### src/rtl/inst_fetch_queue.sv
`timescale 1ns/1ps
`default_nettype none
// ============================================================================
// Module      : inst_fetch_queue
// Description : Instruction fetch unit. It reads a combinational ROM and
//               buffers {pc, word} pairs in a FIFO. A redirect flushes the
//               FIFO and restarts fetching at a new PC.
//               Optional macro FETCH_STAT_EN adds the stat_empty counter.
// Revision    : 1.0 - initial release
// ============================================================================
module inst_fetch_queue #(
   parameter int                DATA_W   = 32,
   parameter int                ADDR_W   = 32,
   parameter int                DEPTH    = 4,
   parameter logic [ADDR_W-1:0] RESET_PC = '0,
   parameter int                PC_STEP  = 4
) (
   input  logic                  Clock,
   input  logic                  Reset,
   input  logic                  fetch_en,
   input  logic                  redirect,
   input  logic [ADDR_W-1:0]     redirect_pc,
   output logic [ADDR_W-1:0]     rom_addr,
   input  logic [DATA_W-1:0]     rom_data,
   output logic [DATA_W-1:0]     Instruction,
   output logic [ADDR_W-1:0]     inst_pc,
   output logic                  inst_valid,
   input  logic                  inst_ready,
   output logic [$clog2(DEPTH):0] count
`ifdef FETCH_STAT_EN
   ,
   output logic [31:0]           stat_empty
`endif
);

   localparam int                PTR_W    = $clog2(DEPTH);
   localparam int                CNT_W    = PTR_W + 1;
   localparam logic [CNT_W-1:0]  FULL_CNT = CNT_W'(DEPTH);

   logic [DATA_W-1:0] data_q [DEPTH];
   logic [ADDR_W-1:0] pc_q   [DEPTH];

   logic [PTR_W-1:0]  head_q, head_d;
   logic [PTR_W-1:0]  tail_q, tail_d;
   logic [CNT_W-1:0]  count_q, count_d;
   logic [ADDR_W-1:0] fetch_pc_q, fetch_pc_d;

   logic push;
   logic pop;

   assign inst_valid  = (count_q != '0);
   assign pop         = inst_valid & inst_ready;
   // A full queue still accepts a word when the head leaves in the same cycle.
   assign push        = fetch_en & ~redirect & ((count_q != FULL_CNT) | pop);

   assign rom_addr    = fetch_pc_q;
   assign count       = count_q;
   assign Instruction = data_q[head_q];
   assign inst_pc     = pc_q[head_q];

   always_comb begin
      head_d     = head_q;
      tail_d     = tail_q;
      count_d    = count_q;
      fetch_pc_d = fetch_pc_q;
      if (redirect) begin
         head_d     = '0;
         tail_d     = '0;
         count_d    = '0;
         fetch_pc_d = redirect_pc;
      end else begin
         if (push) begin
            tail_d     = tail_q + PTR_W'(1);
            fetch_pc_d = fetch_pc_q + ADDR_W'(PC_STEP);
         end
         if (pop) begin
            head_d = head_q + PTR_W'(1);
         end
         if (push && !pop) begin
            count_d = count_q + CNT_W'(1);
         end else if (pop && !push) begin
            count_d = count_q - CNT_W'(1);
         end
      end
   end

   always_ff @(posedge Clock or posedge Reset) begin
      if (Reset) begin
         head_q     <= '0;
         tail_q     <= '0;
         count_q    <= '0;
         fetch_pc_q <= RESET_PC;
      end else begin
         head_q     <= head_d;
         tail_q     <= tail_d;
         count_q    <= count_d;
         fetch_pc_q <= fetch_pc_d;
      end
   end

   // Payload storage carries no reset; the occupancy count alone marks it valid.
   always_ff @(posedge Clock) begin
      if (push) begin
         data_q[tail_q] <= rom_data;
         pc_q[tail_q]   <= fetch_pc_q;
      end
   end

`ifdef FETCH_STAT_EN
   logic [31:0] stat_q;

   always_ff @(posedge Clock or posedge Reset) begin
      if (Reset) begin
         stat_q <= '0;
      end else if (!inst_valid && (stat_q != 32'hFFFF_FFFF)) begin
         stat_q <= stat_q + 32'd1;
      end
   end

   assign stat_empty = stat_q;
`endif

endmodule
`default_nettype wire

### config.mk
export PLATFORM = ihp-sg13g2
export DESIGN_NAME = inst_fetch_queue
export DESIGN_NICKNAME = d
export VERILOG_FILES = /design/src/rtl/inst_fetch_queue.sv
export SDC_FILE = /design/constraint.sdc
export NUM_CORES = 1
export LEC_CHECK = 0
export BUFFER_PORTS_ARGS = -buffer_cell sg13g2_buf_4
export CORE_MARGIN = 22
export CORE_UTILIZATION = 50
export DETAILED_ROUTE_END_ITERATION = 8
export GPL_ROUTABILITY_DRIVEN = 0
export GPL_TIMING_DRIVEN = 0
export PLACE_DENSITY = 0.8
export SLEW_MARGIN = 20
export SYNTH_ARGS = -nofsm -noshare
export SYNTH_HDL_FRONTEND = slang
export SYNTH_SLANG_ARGS = --single-unit
### constraint.sdc
create_clock -name Clock -period 1.7 [get_ports Clock]
set_input_delay 0.255 -clock Clock [delete_from_list [all_inputs] [get_ports Clock]]
set_output_delay 0.255 -clock Clock [all_outputs]
set_load 0.01 [all_outputs]
==> results by group, run 1 <==
Placed design
  • Placed instance area: 29800 sq um
  • Dpl ws: -0.776 ns
  • DP HPWL: 38400 um
  • Port-buffer cells: 165

Flow run
  • MaxCap Viol Count: 0

Finish
  • Ratio of cells with drive above 1 in the final layout: 23.9%
  • Fill cells: 2149
  • Diodes inserted: 0
  • Util after Layout: 65.3%
  • # nets final: 1532
  • Synth-to-Final Area Change: 29.8%
  • Finished Cell Area: 32600 sq um

Setup path
  • CP Data Required Time: 1.86 ns
  • Max FO, Critical Path: 8
  • Crit Path Category: flip-flop to flip-flop
  • Startpoint types: flip-flop
  • CP Capture Type: flip-flop
  • Arr. time, crit path: 1.80 ns

Run status
  • Status: finished clean

Timing
  • Unrepaired setup endpoints after global routing: true
  • Final hold vios: 0
  • Worst Tran Pin Value: 0.310 ns
  • # setup viols final: 0
  • Final-report max-slew violation count: 0
  • Worst Skew: 0.00857 ns
  • Fin worst setup slack: 0.0580 ns
  • Final period utilization: 96.6%
  • Slew margin rel.: 87.6%
  • Max-fanout violation count: 0
  • Min cycle time layout: 1.64 ns
  • Hold WS: 0.119 ns
  • Fmax: 609 MHz

Logic synthesis
  • Xor/xnor share of the synthesized area: 1.74%
  • Yosys Warn Count: 1
  • Cells after synthesis: 925
  • Mapped Area: 25100 sq um
  • Yosys reg bits: 295
  • Post-synthesis compound-gate area fraction: 1.67%
  • Mux share of post-synthesis cell area: 28.2%
  • Most used DFF post-synth: dfrbpq_1
  • Main combinational cell family by area after synthesis: multiplexers
  • Post-synth cell types: 34
  • Post-synthesis simple-gate area fraction: 4.69%
  • Sequential area share after synthesis: 57.6%
  • Mean Syn Cell Area: 27.1 sq um

GRT
  • Vias in the first global route: 9476
  • Pin count of the biggest net entering global routing: 9
  • Overall routing resource usage: 9.00%
  • GR Overflow Total: 0
  • First-pass GRT wire length: 73900 um
  • Initial antenna violation count: 0

Floorplan
  • Num rows: 59
  • DIE AREA: 71800 sq um
  • Chip Height: 268 um
  • Tapcells: 0
  • Io pins: 169
  • Die width: 268 um
  • Core box area: 49900 sq um
  • Initial Util: 50.3%

Clock tree
  • Clock latency on the worst-skew pair: 0.31 ns
  • CTS Buffer Depth: 3
  • CTS Buf Count: 46
  • CTS tree: built
  • Htree depth: 3
  • CTS root buf: buf_8
  • Hold bufs inserted after CTS: 0
  • Worst-path clk slew: 0.03 ns
  • Clock sinks: 295

Power and ir drop
  • Leakage power: 1380 nW
  • Sw Share: 17.6%
  • Switching power: 3.81 mW
  • Clock Power Share: 26.8%
  • Pwr dens: 665 nW/um^2
  • Maximum VDD drop: 6.81 mV
  • Int Power: 17.8 mW
  • Combinational group share of total power: 15.3%
  • Flop pwr share: 57.9%

Route
  • Vias per std cell: 5.80
  • Total Wirelength: 49500 um
  • Drt drc: 0
  • DRT Pass-1 Iters: 4
  • Starting DRT DRC Count: 405
  • Antenna Nets Post-Route: 0
  • Wirelength per Cell: 33.8 um
  • Vias: 8501

Min path
  • Type of the worst min-delay path: input pin to flip-flop
[sequential cells by signal (all words and copies together), names as in the netlist]
| name | count |
|---|---|
| rom_addr | 32 |
| head_q | 2 |
| data_q | 128 |
| pc_q | 128 |
| count | 3 |
| tail_q | 2 |
[power by group through the flow]
stage / combinational [mW] / sequential [mW] / clock [mW]
floorplan: 2.05 / 12.4 / 0
detailed placement: 3.24 / 12.6 / 0
global placement: 3.14 / 12.5 / 0
finish: 3.31 / 12.5 / 5.81
global route: 3.57 / 12.7 / 6.08
CTS: 3.32 / 12.5 / 5.84
[Yosys cell counts, types with 17 or more instances]
cell	instances	area share (%)
nand4_1	19	0.82
xor2_1	22	1.3
nand2_1	46	1.3
buf_8	32	3.0
mux2_1	251	18
buf_1	21	0.61
buf_4	17	0.98
buf_2	24	0.87
mux4_1	64	9.7
dfrbpq_1	295	58
o21ai_1	37	1.3
nand3_1	19	0.69
[critical path, cell delays in order (launching register included)]
cell	delay (ns)
dfrbpq_2	0.22
buf_16	0.08
buf_4	0.11
and4_1	0.18
buf_8	0.09
and4_1	0.17
buf_8	0.10
buf_16	0.07
buf_4	0.10
nand4_1	0.14
xor2_1	0.14
o21ai_1	0.11
[cell type report]
cell class | instances | area, sq um | area share (%)
multi-input cells | 523 | 9130 | 28.0
clock inverters | 1 | 5.44 | 0.0167
tie cells | 256 | 1860 | 5.71
flip-flops and latches | 295 | 14500 | 44.4
repair buffers | 235 | 3500 | 10.7
plain buffers | 96 | 1540 | 4.74
clock buffers | 49 | 2030 | 6.22
inverters | 10 | 56.2 | 0.173
[per-stage QoR]
step	instances	total power, mW	setup TNS [ns]
after detailed placement	1411	15.8	-118.70
after CTS	1462	21.7	-0.00562
after global placement	1345	15.7	0
after floorplan	1180	14.4	0
final	1465	21.7	0
after global routing	1465	22.3	-0.0565
[cells by family (layout without fill, tap and decap cells)]
family                 after synthesis  after routing
AO/OA/AOI/OAI                       44             44
XOR/XNOR                            30             30
buffers and inverters              106            391
flip-flops                         295            295
multiplexers                       319            319
other                                1            256
AND/OR/NAND/NOR                    130            130
[metal layers]
layer | track usage, % | vias up | wire length, um
Metal1 | - | 4492 | -
Metal2 | 22.2 | 3930 | 26700
Metal3 | 14.6 | 79 | 22300
Metal4 | 0.0300 | 0 | 515
Metal5 | 0 | - | 0
[path summary, 6_finish.rpt]
kind / startpoint / to / slack (ns) / cells after the start
setup / recovery: rom_addr[9] / rom_addr[31] / 0.06 / 11
hold / removal: redirect_pc[15] / rom_addr[15] / 0.12 / 3
setup reg to reg: rom_addr[9] / rom_addr[31] / 0.06 / 11
hold reg to reg: pc_q[3][24] / pc_q[3][24] / 0.29 / 2
max in group asynchronous: Reset / rom_addr[29] / 0.70 / 5
min in group asynchronous: Reset / head_q[0] / 0.37 / 3
[timing repair]
item,in CTS,in global routing
pin swaps,1,4
endpoints found under the setup margin,278,187
endpoints found under the hold margin,0,0
setup buffers,1,3
resized for setup,95,28
[cells in the final DEF, fill, tap and decap left out, types with 4 or more instances in the layout]
master	n
inv_1	10
buf_16	45
mux4_1	64
nand2_1	46
mux2_1	251
and4_1	4
mux2_2	4
nor2b_1	5
buf_8	69
o21ai_1	37
nor3_1	5
dfrbpq_1	294
buf_4	195
xnor2_1	8
nand3_1	19
nand4_1	19
buf_2	28
nor2_1	10
tiehi	256
buf_1	43
xor2_1	22
and2_1	5
nor4_1	5
Power figures use the tool's default switching activity.
==> run 2: changes to the inputs <==
--- a/config.mk
+++ b/config.mk
@@ -6,7 +6,7 @@
 export NUM_CORES = 1
 export LEC_CHECK = 0
 export BUFFER_PORTS_ARGS = -buffer_cell sg13g2_buf_4
-export CORE_MARGIN = 22
+export CORE_MARGIN = 20
 export CORE_UTILIZATION = 50
 export DETAILED_ROUTE_END_ITERATION = 8
 export GPL_ROUTABILITY_DRIVEN = 0
==> results by group, run 2 (synthesis gave the netlist of run 1 again) <==
Clock tree
  • Worst-path clk slew: 0.03 ns (about the same)
  • Hold bufs inserted after CTS: 0 (unchanged)
  • Clock sinks: 295 (unchanged)
  • Htree depth: 3 (unchanged)
  • Clock latency on the worst-skew pair: 0.31 ns (about the same)
  • CTS tree: built
  • CTS root buf: buf_8
  • CTS Buffer Depth: 3 (unchanged)
  • CTS Buf Count: 46 (unchanged)

Route
  • Vias: 8532 (+0.36%)
  • Total Wirelength: 49800 um (+0.57%)
  • Vias per std cell: 5.80 (about the same)
  • Metal4 Wirelength: 749 um (+45%)
  • Starting DRT DRC Count: 324 (-20%)
  • Antenna Nets Post-Route: 0 (unchanged)
  • Drt drc: 0 (unchanged)
  • Wirelength per Cell: 33.9 um (+0.16%)
  • DRT Pass-1 Iters: 4 (unchanged)
  • Metal3 wire len: 22200 um (-0.68%)
  • Metal2 WL: 26900 um (+0.75%)

Setup path
  • FF-to-FF path depth: 12 (+1)
  • Critical path startpoint: count[1]
  • Reg2Reg Launch Point: count[1]
  • Crit-path cells: buf_4, buf_4, nor2_2, a21oi_2, buf_8, buf_8, and4_1, buf_8, buf_8, buf_4, buf_4, mux2_1
  • Arr. time, crit path: 1.79 ns (about the same)
  • CP Data Required Time: 1.89 ns (+0.03 ns)
  • Bufs and invs on worst path: 8 (+2)
  • CP Capture Type: flip-flop
  • Critical Path Stages: 12 (+1)
  • Startpoint types: flip-flop
  • Setup crit end: data_q[1][24]
  • Reg2reg end: data_q[1][24]
  • Crit path max-delay family: buffers and inverters
  • Crit path largest cell delay: 0.18 ns (-0.04 ns)
  • R2R Setup Slk: 0.09 ns (+0.04 ns)
  • Max FO, Critical Path: 8 (unchanged)
  • CP max-delay cell: dfrbpq_1
  • Crit Path Category: flip-flop to flip-flop

Timing
  • Worst Skew: 0.0110 ns (+0.00246 ns)
  • Min cycle time layout: 1.61 ns (-0.0364 ns)
  • Fin worst setup slack: 0.0944 ns (+0.0364 ns)
  • Worst Tran Pin Value: 0.319 ns (+0.00860 ns)
  • Max-fanout violation count: 0 (unchanged)
  • # setup viols final: 0 (unchanged)
  • Final-report max-slew violation count: 0 (unchanged)
  • Final period utilization: 94.4% (-2.1 points)
  • Fmax: 623 MHz (+2.3%)
  • Final hold vios: 0 (unchanged)
  • Slew margin rel.: 87.3% (-0.34 points)

Floorplan
  • Initial Util: 51.1% (+0.87 points)
  • Chip Height: 264 um (-1.5%)
  • Num rows: 58 (-1.7%)
  • Core box area: 49000 sq um (-1.7%)
  • Die width: 264 um (-1.5%)
  • DIE AREA: 69700 sq um (-3.0%)
  • Tapcells: 0 (unchanged)
  • Io pins: 169 (unchanged)

Placed design
  • DP HPWL: 38300 um (-0.22%)
  • Placed instance area: 29800 sq um (about the same)
  • Port-buffer cells: 165 (unchanged)
  • Dpl ws: -0.822 ns (-0.0462 ns)

Power and ir drop
  • Pwr dens: 666 nW/um^2 (+0.13%)
  • Maximum VDD drop: 15.2 mV (+120%)
  • Power Total: 21.7 mW (about the same)
  • Clock Power Share: 26.9% (about the same)
  • Int Power: 17.8 mW (about the same)
  • Flop pwr share: 57.9% (about the same)
  • Leakage power: 1330 nW (-3.8%)
  • Sw Share: 17.7% (+0.12 points)
  • Combinational group share of total power: 15.2% (about the same)
  • Switching power: 3.84 mW (+0.78%)

Finish
  • Fill cells: 2100 (-2.3%)
  • Synth-to-Final Area Change: 29.8% (about the same)
  • Diodes inserted: 0 (unchanged)
  • Commonest non-fill, non-tap cell in the layout: dfrbpq_1
  • # nets final: 1538 (+0.39%)
  • Finished Cell Area: 32600 sq um (about the same)
  • Commonest cells after routing, fill and taps aside: 293 x dfrbpq_1, 256 x tiehi, 251 x mux2_1
  • Ratio of cells with drive above 1 in the final layout: 23.9% (-0.029 points)

GRT
  • Grt Metal4 use: 0.206% (+0.18 points)
  • Initial antenna violation count: 0 (unchanged)
  • Pin count of the biggest net entering global routing: 9 (unchanged)
  • Overall routing resource usage: 9.35% (+0.35 points)
  • GR peak layer: Metal2
  • Metal2 GRT Util: 22.8% (+0.65 points)
  • Metal3 Usage GRT: 15.2% (+0.60 points)
  • GR Overflow Total: 0 (unchanged)
  • First-pass GRT wire length: 73900 um (about the same)
  • Vias in the first global route: 9469 (-0.074%)

Min path
  • Type of the worst min-delay path: input pin to flip-flop

Flow run
  • MaxCap Viol Count: 0 (unchanged)

Run status
  • Status: finished clean
## run 2: cell count changes in the layout (fill, tap and decap cells not counted)
cell      previous run  this run
buf_16              45        44
buf_1               43        49
buf_8               69        68
dfrbpq_2             1         2
buf_2               28        31
dfrbpq_1           294       293
buf_4              195       194
## run 2: per-layer routing
layer   up-vias  part of all wire [%]
Metal2     3941                    54
Metal5        -                     0
Metal1     4495                     -
Metal3       96                    44
Metal4        0                   1.5
## run 2: cell type report
class                   count  area (sq um)  area share (%)
multi-input cells         523          9130            28.0
inverters                  10          56.2           0.173
flip-flops and latches    295         14500            44.4
clock inverters             1          5.44          0.0167
plain buffers              95          1510            4.64
tie cells                 256          1860            5.71
clock buffers              49          2030            6.23
repair buffers            242          3510            10.8
## run 2: repair_timing
| item | CTS | global route |
|---|---|---|
| endpoints found under the setup margin | 275 | 224 |
| cloned | 0 | 0 |
| setup buffers | 5 | 5 |
| endpoints found under the hold margin | 0 | 0 |
| resized for setup | 92 | 25 |
| pin swaps | 1 | 7 |
## run 2: worst min-delay path: stages
cell and delay [ns]:
buf_4 0.06, nand2_1 0.03, o21ai_1 0.04
## run 2: metrics by stage
step	cells	hold slack, ns	setup TNS, ns	utilization, %
6_report	1471	0.114	0	66.4
4_1_cts	1467	0.0872	-0.000122	65.9
3_5_place_dp	1412	0.283	-123.74	60.8
2_1_floorplan	1180	0.262	0	-
3_3_place_gp	1345	0.274	-0.194	59.8
5_1_grt	1471	0.0725	-0.0687	66.4
## run 2: power groups by stage
stage               Combinational, mW  Sequential, mW  Clock, mW
global route                     3.57            12.7       6.11
CTS                              3.33            12.5       5.86
floorplan                        2.05            12.4          0
finish                           3.30            12.5       5.83
global placement                 3.13            12.5          0
detailed placement               3.23            12.6          0
## run 2: worst min path at each step
stage	startpoint	endpoint	cells after the start	slack [ns]
floorplan	pc_q[3][11]	pc_q[3][11]	2	0.26
global placement	pc_q[3][11]	pc_q[3][11]	2	0.27
detailed placement	pc_q[3][24]	pc_q[3][24]	2	0.28
CTS	redirect_pc[16]	rom_addr[16]	3	0.09
global route	redirect_pc[14]	rom_addr[14]	3	0.07
finish	redirect_pc[14]	rom_addr[14]	3	0.11
==> run 3: changes to the inputs <==
--- a/config.mk
+++ b/config.mk
@@ -11,6 +11,7 @@
 export DETAILED_ROUTE_END_ITERATION = 8
 export GPL_ROUTABILITY_DRIVEN = 0
 export GPL_TIMING_DRIVEN = 0
+export MAX_ROUTING_LAYER = Metal4
 export PLACE_DENSITY = 0.8
 export SLEW_MARGIN = 20
 export SYNTH_ARGS = -nofsm -noshare
==> results by group, run 3 (synthesis gave the netlist of run 1 again) <==
Clock tree
  • Clock latency on the worst-skew pair: 0.31 ns (about the same)
  • Worst-path clk slew: 0.03 ns (about the same)
  • CTS root buf: buf_8
  • CTS Buffer Depth: 3 (unchanged)
  • Clock sinks: 295 (unchanged)
  • CTS tree: built
  • CTS Buf Count: 46 (unchanged)
  • Htree depth: 3 (unchanged)

Setup path
  • CP max-delay cell: dfrbpq_1
  • CP dominant cell by count: buf_4
  • Crit Path Category: flip-flop to flip-flop
  • CP Data Required Time: 1.89 ns (about the same)
  • Crit path largest cell delay: 0.18 ns (about the same)
  • FF-to-FF path depth: 12 (unchanged)
  • Crit-path cells: buf_4, buf_4, nor2_2, a21oi_2, buf_8, nand4_1, buf_4, buf_8, buf_4, buf_4, buf_4, mux2_1
  • Arr. time, crit path: 1.79 ns (about the same)
  • Startpoint types: flip-flop
  • CP Capture Type: flip-flop
  • Max FO, Critical Path: 8 (unchanged)
  • R2R Setup Slk: 0.1 ns (about the same)
  • Bufs and invs on worst path: 8 (unchanged)
  • Crit path max-delay family: buffers and inverters
  • Reg2Reg Launch Point: count[1]
  • Reg2reg end: data_q[3][30]

Finish
  • # nets final: 1538 (unchanged)
  • Commonest non-fill, non-tap cell in the layout: dfrbpq_1
  • Diodes inserted: 0 (unchanged)
  • Commonest cells after routing, fill and taps aside: 294 x dfrbpq_1, 256 x tiehi, 251 x mux2_1
  • Finished Cell Area: 32600 sq um (about the same)
  • Synth-to-Final Area Change: 29.8% (about the same)
  • Ratio of cells with drive above 1 in the final layout: 23.8% (-0.068 points)
  • Non-filler cells in the finished layout: 1471 (unchanged)
  • Util after Layout: 66.4% (about the same)

Min path
  • Hold EP: rom_addr[2]
  • HP Start: redirect_pc[2]
  • Hold depth: 3 (unchanged)
  • Type of the worst min-delay path: input pin to flip-flop

Power and ir drop
  • Leakage power: 1330 nW (about the same)
  • Maximum VDD drop: 15.2 mV (+0.15%)
  • Pwr dens: 665 nW/um^2 (about the same)
  • Power Total: 21.7 mW (about the same)

Timing
  • Final period utilization: 94.4% (about the same)
  • Slew margin rel.: 86.9% (-0.37 points)
  • Min cycle time layout: 1.60 ns (-0.000970 ns)
  • Setup TNS: 0 ns (unchanged)
  • Fin worst setup slack: 0.0954 ns (+0.000970 ns)
  • # setup viols final: 0 (unchanged)
  • Worst Tran Pin Value: 0.328 ns (+0.00937 ns)
  • Final-report max-slew violation count: 0 (unchanged)
  • Hold WS: 0.113 ns (-0.000392 ns)
  • Max-fanout violation count: 0 (unchanged)
  • Fmax: 623 MHz (about the same)
  • Worst Skew: 0.0111 ns (+0.0000924 ns)
  • Final hold vios: 0 (unchanged)

Route
  • Total Wirelength: 49700 um (-0.14%)
  • Drt drc: 0 (unchanged)
  • Wirelength per Cell: 33.8 um (-0.14%)
  • Vias per std cell: 5.78 (-0.39%)
  • Vias: 8499 (-0.39%)
  • Starting DRT DRC Count: 267 (-18%)
  • DRT Pass-1 Iters: 4 (unchanged)
  • Antenna Nets Post-Route: 0 (unchanged)

Floorplan
  • Chip Height: 264 um (unchanged)
  • Initial Util: 51.1% (unchanged)
  • Io pins: 169 (unchanged)
  • DIE AREA: 69700 sq um (unchanged)
  • Num rows: 58 (unchanged)
  • Tapcells: 0 (unchanged)
  • Core box area: 49000 sq um (unchanged)
  • Die width: 264 um (unchanged)

GRT
  • Pin count of the biggest net entering global routing: 9 (unchanged)
  • Vias in the first global route: 9531 (+0.65%)
  • GR Overflow Total: 0 (unchanged)
  • Overall routing resource usage: 12.9% (+3.6 points)
  • First-pass GRT wire length: 74000 um (+0.11%)
  • Initial antenna violation count: 0 (unchanged)

Placed design
  • Placed instance area: 29800 sq um (unchanged)
  • Port-buffer cells: 165 (unchanged)
  • DP HPWL: 38300 um (unchanged)
  • Dpl ws: -0.822 ns (unchanged)
  • DP Cell Count: 1412 (unchanged)

Flow run
  • MaxCap Viol Count: 0 (unchanged)

Run status
  • Status: finished clean
## run 3: cell types whose count changed in the layout (fill, tap and decap cells not counted)
cell,before,now
dfrbpq_2,2,1
buf_4,194,195
dfrbpq_1,293,294
buf_2,31,30
## run 3: worst max-delay path by stage
stage / from / to / slack, ns / cells past startpoint
3_3_place_gp: Reset / rom_addr[13] / -0.02 / 2
5_1_grt: count[1] / data_q[1][26] / -0.01 / 12
3_5_place_dp: fetch_en / data_q[0][17] / -0.82 / 13
2_1_floorplan: rom_addr[9] / rom_addr[31] / 0.40 / 9
4_1_cts: head_q[0] / Instruction[11] / -0.0001 / 5
6_report: count[1] / data_q[3][30] / 0.1 / 12
## run 3: final cells by class
type | count | area [sq um]
Buffer | 95 | 1510
Clock buffer | 49 | 2030
Clock inverter | 1 | 5.44
Fill cell | 2101 | 16500
Inverter | 10 | 56.2
Multi-Input combinational cell | 523 | 9130
Sequential cell | 295 | 14500
Tie cell | 256 | 1860
Timing Repair Buffer | 242 | 3520
## run 3: repair_timing
item                       CTS  global route
resized for setup           92            25
setup buffers                5             5
hold buffers                 0             0
setup endpoints to repair  275           226
cloned                       0             0
pin swaps                    1             7
## run 3: tightest hold or removal path, cell delays in order
cell and delay, ns:
buf_4 0.06, nand2_1 0.03, o21ai_1 0.04
## run 3: layer usage
layer | wire length [um] | vias up | track usage (%)
Metal1 | - | 4497 | -
Metal2 | 26800 | 3920 | 22.8
Metal3 | 22200 | 82 | 15.2
Metal4 | 728 | 0 | 0.206
Metal5 | 0 | - | -
## run 3: power by group
group / total (mW) / switching (mW) / internal (mW)
Combinational: 3.30 / 1.15 / 2.15
Sequential: 12.5 / 0.652 / 11.9
Clock: 5.82 / 2.02 / 3.80
Total: 21.7 / 3.83 / 17.8
